<file path="src/rtl/ara_rst_seq.sv">
// ara_rst_seq: board reset sequencer for the CVA6+Ara SoC.
// Filters PLL lock, releases the fabric first and core/peripherals after a
// hold period, honours debug-module ndmreset, and records the reset cause.
module ara_rst_seq #(
  parameter int unsigned LockFilterCycles = 1024,
  parameter int unsigned HoldCycles       = 16,
  parameter int unsigned NdmHoldCycles    = 8
) (
  input  logic       clk_i,
  input  logic       rst_ni,
  input  logic       pll_locked_i,
  input  logic       ndmreset_i,
  output logic       fabric_rst_no,
  output logic       core_rst_no,
  output logic       periph_rst_no,
  output logic [2:0] state_o,
  output logic [1:0] rst_cause_o,
  output logic [7:0] lock_loss_cnt_o
);

  typedef enum logic [2:0] {
    ST_RESET       = 3'd0,
    ST_WAIT_LOCK   = 3'd1,
    ST_FABRIC_HOLD = 3'd2,
    ST_RUN         = 3'd3,
    ST_NDM_HOLD    = 3'd4
  } state_e;

  localparam logic [15:0] LockTarget = LockFilterCycles[15:0];
  localparam logic [15:0] HoldTarget = HoldCycles[15:0];
  localparam logic [15:0] NdmTarget  = NdmHoldCycles[15:0];

  localparam logic [1:0] CauseLockLoss = 2'b01;
  localparam logic [1:0] CauseNdm      = 2'b10;

  state_e      state_q, state_d;
  logic [1:0]  sync_q, sync_d;
  logic [15:0] cnt_q, cnt_d;
  logic        fabric_q, fabric_d;
  logic        core_q, core_d;
  logic        periph_q, periph_d;
  logic [1:0]  cause_q, cause_d;
  logic [7:0]  loss_cnt_q, loss_cnt_d;

  logic        lock_s;
  logic [15:0] cnt_inc;
  logic        lock_loss;

  assign lock_s  = sync_q[1];
  assign cnt_inc = cnt_q + 16'd1;

  // Register stage: synchronizer, FSM state, phase counter and all outputs.
  always_ff @(posedge clk_i or negedge rst_ni) begin
    if (!rst_ni) begin
      state_q    <= ST_RESET;
      sync_q     <= 2'b00;
      cnt_q      <= 16'd0;
      fabric_q   <= 1'b0;
      core_q     <= 1'b0;
      periph_q   <= 1'b0;
      cause_q    <= 2'b00;
      loss_cnt_q <= 8'd0;
    end else begin
      state_q    <= state_d;
      sync_q     <= sync_d;
      cnt_q      <= cnt_d;
      fabric_q   <= fabric_d;
      core_q     <= core_d;
      periph_q   <= periph_d;
      cause_q    <= cause_d;
      loss_cnt_q <= loss_cnt_d;
    end
  end

  // Next-state logic. The synchronizer stays cleared in RESET, so the
  // filter latency always counts from WAIT_LOCK entry. A lock loss
  // overrides any ndmreset decision made in the same cycle.
  always_comb begin
    state_d    = state_q;
    sync_d     = (state_q == ST_RESET) ? 2'b00 : {sync_q[0], pll_locked_i};
    cnt_d      = cnt_q;
    fabric_d   = fabric_q;
    core_d     = core_q;
    periph_d   = periph_q;
    cause_d    = cause_q;
    loss_cnt_d = loss_cnt_q;
    lock_loss  = 1'b0;

    case (state_q)
      ST_RESET: begin
        state_d  = ST_WAIT_LOCK;
        cnt_d    = 16'd0;
        fabric_d = 1'b0;
        core_d   = 1'b0;
        periph_d = 1'b0;
      end
      ST_WAIT_LOCK: begin
        if (!lock_s) begin
          cnt_d = 16'd0;
        end else if (cnt_inc == LockTarget) begin
          state_d  = ST_FABRIC_HOLD;
          cnt_d    = 16'd0;
          fabric_d = 1'b1;
        end else begin
          cnt_d = cnt_inc;
        end
      end
      ST_FABRIC_HOLD: begin
        if (!lock_s) begin
          lock_loss = 1'b1;
        end else if (ndmreset_i) begin
          cnt_d = 16'd0;
        end else if (cnt_inc == HoldTarget) begin
          state_d  = ST_RUN;
          cnt_d    = 16'd0;
          core_d   = 1'b1;
          periph_d = 1'b1;
        end else begin
          cnt_d = cnt_inc;
        end
      end
      ST_RUN: begin
        if (!lock_s) begin
          lock_loss = 1'b1;
        end else if (ndmreset_i) begin
          state_d  = ST_NDM_HOLD;
          cnt_d    = 16'd0;
          core_d   = 1'b0;
          periph_d = 1'b0;
          cause_d  = CauseNdm;
        end
      end
      ST_NDM_HOLD: begin
        if (!lock_s) begin
          lock_loss = 1'b1;
        end else if (ndmreset_i) begin
          cnt_d = 16'd0;
        end else if (cnt_inc == NdmTarget) begin
          state_d  = ST_RUN;
          cnt_d    = 16'd0;
          core_d   = 1'b1;
          periph_d = 1'b1;
        end else begin
          cnt_d = cnt_inc;
        end
      end
      default: begin
        state_d  = ST_RESET;
        cnt_d    = 16'd0;
        fabric_d = 1'b0;
        core_d   = 1'b0;
        periph_d = 1'b0;
      end
    endcase

    if (lock_loss) begin
      state_d  = ST_WAIT_LOCK;
      cnt_d    = 16'd0;
      fabric_d = 1'b0;
      core_d   = 1'b0;
      periph_d = 1'b0;
      cause_d  = CauseLockLoss;
      if (loss_cnt_q != 8'hFF) begin
        loss_cnt_d = loss_cnt_q + 8'd1;
      end
    end
  end

  assign fabric_rst_no   = fabric_q;
  assign core_rst_no     = core_q;
  assign periph_rst_no   = periph_q;
  assign state_o         = state_q;
  assign rst_cause_o     = cause_q;
  assign lock_loss_cnt_o = loss_cnt_q;

endmodule

</file>
<file path="config.mk">
export PLATFORM = asap7
export DESIGN_NAME = ara_rst_seq
export DESIGN_NICKNAME = d
export VERILOG_FILES = /design/src/rtl/ara_rst_seq.sv
export SDC_FILE = /design/constraint.sdc
export NUM_CORES = 1
export LEC_CHECK = 0
export BUFFER_PORTS_ARGS = -buffer_cell BUFx4_ASAP7_75t_R
export CAP_MARGIN = 20
export CORE_MARGIN = 2.5
export CORE_UTILIZATION = 59
export CORNER = BC
export DETAILED_ROUTE_END_ITERATION = 6
export GPL_TIMING_DRIVEN = 0
export PLACE_DENSITY = 0.87
export SLEW_MARGIN = 20
export SYNTH_ARGS = -nofsm -noshare
export SYNTH_HDL_FRONTEND = slang
export SYNTH_SLANG_ARGS = --single-unit
</file>
<file path="constraint.sdc">
# times in ps, capacitances in fF
create_clock -name clk_i -period 670 [get_ports clk_i]
set_clock_uncertainty 5 [all_clocks]
set_input_delay 33.5 -clock clk_i [delete_from_list [all_inputs] [get_ports clk_i]]
set_output_delay 33.5 -clock clk_i [all_outputs]
set_load 10 [all_outputs]
</file>
# After elaboration in Yosys (flattened, before gate mapping)
# Cells that the tools add are included.
# word_totals
output_inout_bits	16
register_bits	33
in_bits	4
wordCells	85
# classes
muxes	45
reduce_logical	11
addsub	2
n_eq_ne	20
# op_table
operator	n
$mux 16	11
$pmux 16 s4	1
$mux 3	11
$ne 3x3->1 const B	10
$add 16x1->16 const B	1
$eq 16x11->1 const B	1
$eq 16x4->1 const B	1
$eq 16x5->1 const B	1
$pmux 3 s5	1
$mux 1	14
$mux 2	5
$reduce_and 10->1	1
$reduce_and 9->1	1
$add 8x1->8 const B	1
$ne 8x8->1 const B	1
$eq 3x2->1 const B	2
$reduce_and 3->1	2
$reduce_bool 2->1	3
$pmux 1 s4	1
$reduce_and 4->1	1
$eq 3x1->1 const B	1
$eq 3x3->1 const B	1
$logic_not 3->1	1
$reduce_or 3->1	1
4 further kinds	4

# Logic depth before layout (Yosys ltp)
# logic_depth
ltp_word	7
mapped_depth	10
ltp_nobuf	8

# Least setup slack after synthesis
# OpenSTA, ideal clock, no wires.
# synth_timing
path_type	register to register
startpoint	register cnt_q[4]
endpoint	register cnt_q[5]
path_stages_with_launch	11
t_required_ps	659.8
setup_ps	5.2
path_slack_ps	368.4
period_less_slack_ps	301.6
n_path_buf	2
t_arrival_ps	291.4
cell_sequence	DFFASRHQNx1 OR5x1 BUFx6f OR3x2 OR5x1 AO21x2 AOI22x1 OAI22x1 BUFx6f OA211x2 AO21x2
# synth_between
elab_chain_len	7
word_cells_on_any_way	14
classes_between	add/sub: 1; eq/ne: 3; mux: 10
# synth_rtl
element	line_no	source
start: declaration	38	logic [15:0] cnt_q, cnt_d;
start signal: assignment	66	cnt_q <= cnt_d;
$add 16x1->16 (*)	50	assign cnt_inc = cnt_q + 16'd1;
$eq 16x4->1 or $eq 16x5->1 (tied branches)	138, 113	
$mux 16 (on tied branches)	138, 113	
$mux 16 (on tied branches)	136, 111	
$mux 16 (on tied branches)	134, 109	
$pmux 16 s4 (*)	89	case (state_q)
$mux 16 (*)	156	if (lock_loss) begin
# Mark *: on every way between the ends. The rest lies on a longest branch, timed or not. The select of a mux whose other input is x is not followed.
# A chain may end at the register's enable or synchronous reset.

# Final worst setup path
# layout_timing
startpoint	register cnt_q[4]
endpoint	register cnt_q[15]
# Same word-level chain as after synthesis.

==> impl_metrics.ini <==
[synth]
yosys.area.top_type = DFFASRHQNx1
netlist_instances = 205
synth_warnings = 1
yosys.cell_count.top_type = INVx1
ys_seq_elements = 33
yosysSeqAreaShare = 0.433
async_reset_ff_frac = 1.00
syn_avg_cell_area_um2 = 0.141
ys_types = 34
synthDominantCellAreaShare = 0.433
synth.top_cells.by_area = DFFASRHQNx1 43%, INVx1 5.3%, XNOR2x2 5.0%
ys_dominant_reg_cell = DFFASRHQNx1
synth.cells.most_frequent = 35 x INVx1, 33 x DFFASRHQNx1, 15 x NOR2x1
total_standard_cell_area_after_synthesis_um2 = 28.9

[routing]
detail_route.vias_per_cell = 6.62
dr_wl_m4_um = 42
wl_per_cell_um = 1.65
drt_first_iter_violations = 64
vias = 2086
routed-wl-m3_um = 261
postRouteAntennaNets = 0
routed_wirelength_um = 521
detailedRoute.firstPassIterationCount = 4
drc_errors = 0
m2_length_um = 204

[layout]
number_of_nets_at_the_end_of_the_flow = 268
area_growth_syn_to_layout_pct = 20.2
antennaDiodeCount = 0
post-route-util = 0.743
multi_input_area_um2 = 13.9
fin_area_um2 = 34.7
final-seq-area_um2 = 12.5
finish.cell_count_without_fillers = 315
fillCellCount = 256
final_layout_size_suffix_gt1_frac = 0.328

[timing]
setup-violations-final = 0
slew_at_the_pin_closest_to_its_max_slew_limit_ps = 64.9
fmaxAchievable_ghz = 3.09
final_min_period_over_clock_period = 0.483
hold-worst-slack_ps = 7.00
grt_setup_unrepaired = no
remaining_max_slew_budget_at_the_tightest_pin = 0.797
tns_ps = 0
finalWorstPathRequiredPeriod_ps = 324
finalHoldViolations = 0
timing.final.ws_setup_ps = 346
finalMaxSlewViolations = 0

[setup_path]
setup.worst_path.class = reg2reg
crit_slowest_cell = DFFASRHQNx1
critPathTopFamily = simple AND/OR/NAND/NOR gates
cp-start-kind = flop
cpPeakStageDelay_ps = 56
buffering_stage_count_on_the_worst_path_with_inverters_included = 2
r2r-start = cnt_q[4]$_DFFE_PN0P_
timing.critical_path.cells = OR5x1, BUFx6f, OR3x2, OR5x1, AO21x2, AOI22x1, OAI22x1, BUFx6f, OA211x2, AO21x2
cp.arrival_ps = 353
worst_setup_path_end_kind = flop
critPathLaunch = cnt_q[4]$_DFFE_PN0P_
timing.critical_path.required_ps = 699
worstPathMaxFanout = 10

[clock_network]
cts_max_level = 2
cts_tree = built
clk_root_buffer_cell = BUFx2
cts-root-to-sink-buffers = 2
insertion_delay_ps = 38
clock-sinks = 33
cts-buffers-inserted = 5
clkTransAtPathRegs_ps = 22
postCtsResizedCells = 0

[die]
die_x_um = 12.0
die_y_um = 12.0
floorplan.rows = 25
start_util = 0.619
die_area_um2 = 144
core_area_um2 = 46.7
num_io_pins = 20

[hold_path]
timing.hold.worst.start = pll_locked_i
worst_hold_path_type = in2reg

[power_and_ir_drop]
power_density_nw_per_um2 = 3240
finalPower_mw = 0.112
vdd_ir_drop_max_mv = 1.18
power_leakage_nw = 19.9

[placed_design]
post-place-ws_ps = 352
placed_area_um2 = 33.7
finalWeightedCongestion = 0.539
placed_cells_incl_taps = 306
dp_hpwl_um = 402
numPortBuffers = 19

[global_routing]
grt_first_pass_wirelength_um = 882
grt_pass1_vias = 1859
grt_max_degree = 34
total_gr_overflow = 0
gr-usage-all-layers = 0.0446

[status]
run_status = finished clean

[flow_run]
max_cap_check_violation_count = 0
## per-layer routing
layer,global-route usage,share of wire
M6,0,0
M5,0.00993,0.023
M4,0.0124,0.081
M2,0.104,0.39
M3,0.0882,0.50
M7,0,0
## cells by family (layout without fill, tap and decap cells)
group                  after synthesis  count (layout)  synth area share
buffers and inverters               43              71            0.0828
AND/OR/NAND/NOR                     70              70             0.236
other                                1              33           0.00152
AO/OA/AOI/OAI                       49              49             0.196
flip-flops                          33              33             0.433
XOR/XNOR                             9               9            0.0500
## layout by cell type (no fill, tap or decap), types with 3 or more instances in the layout
master / instances
INVx1: 35
DFFASRHQNx1: 33
TIEHIx1: 33
BUFx4: 19
NOR2x1: 15
AND2x2: 12
BUFx2: 9
AO32x1: 9
XNOR2x2: 9
AO21x1: 8
OAI21x1: 8
NAND2x1: 8
OA21x2: 7
AND4x2: 6
AND3x1: 5
OR5x1: 5
AO221x1: 5
BUFx6f: 4
AO21x2: 4
OR3x4: 3
OR3x1: 3
AND4x1: 3
OA211x2: 3
## timing repair
item	CTS	global route
hold buffers	1	0
setup buffers	0	0
hold endpoints to repair	4	0
## power by group
part / total [mW] / internal, mW / leakage, nW / switching (mW)
Combinational: 0.00812 / 0.00260 / 15.7 / 0.00551
Sequential: 0.0453 / 0.0445 / 3.43 / 0.000765
Clock: 0.0589 / 0.0334 / 0.750 / 0.0255
## state kept, by name, summed over array words and instances, names as in the netlist
register	count
rst_cause_o	2
lock_loss_cnt_o	8
fabric_rst_no	1
cnt_q	16
periph_rst_no	1
state_o	3
sync_q	2
## final timing paths
check                                                 endpoint  slack (ps)  cells past startpoint
worst max-delay path                     cnt_q[15]$_DFFE_PN0P_         346                     10
worst min-delay path                       sync_q[0]$_DFF_PN0_           7                      3
worst max register to register           cnt_q[15]$_DFFE_PN0P_         346                     10
worst min register to register             sync_q[1]$_DFF_PN0_          28                      1
max in group asynchronous                cnt_q[14]$_DFFE_PN0P_         631                      2
min in group asynchronous       lock_loss_cnt_o[6]$_DFFE_PN0P_           8                      2
## area by class of cell
class	count	area share
tie	33	0.0416
timing repair buffer	20	0.0580
clock buffer	8	0.0273
multi-input combinational	128	0.401
buffer	7	0.0231
tap	50	0.0420
inverter	36	0.0458
sequential	33	0.361
## tightest hold or removal path, cell delays in order
cell	delay, ps
BUFx4	15
INVx1	6
NOR2x1	8
Power figures use the tool's default switching activity.
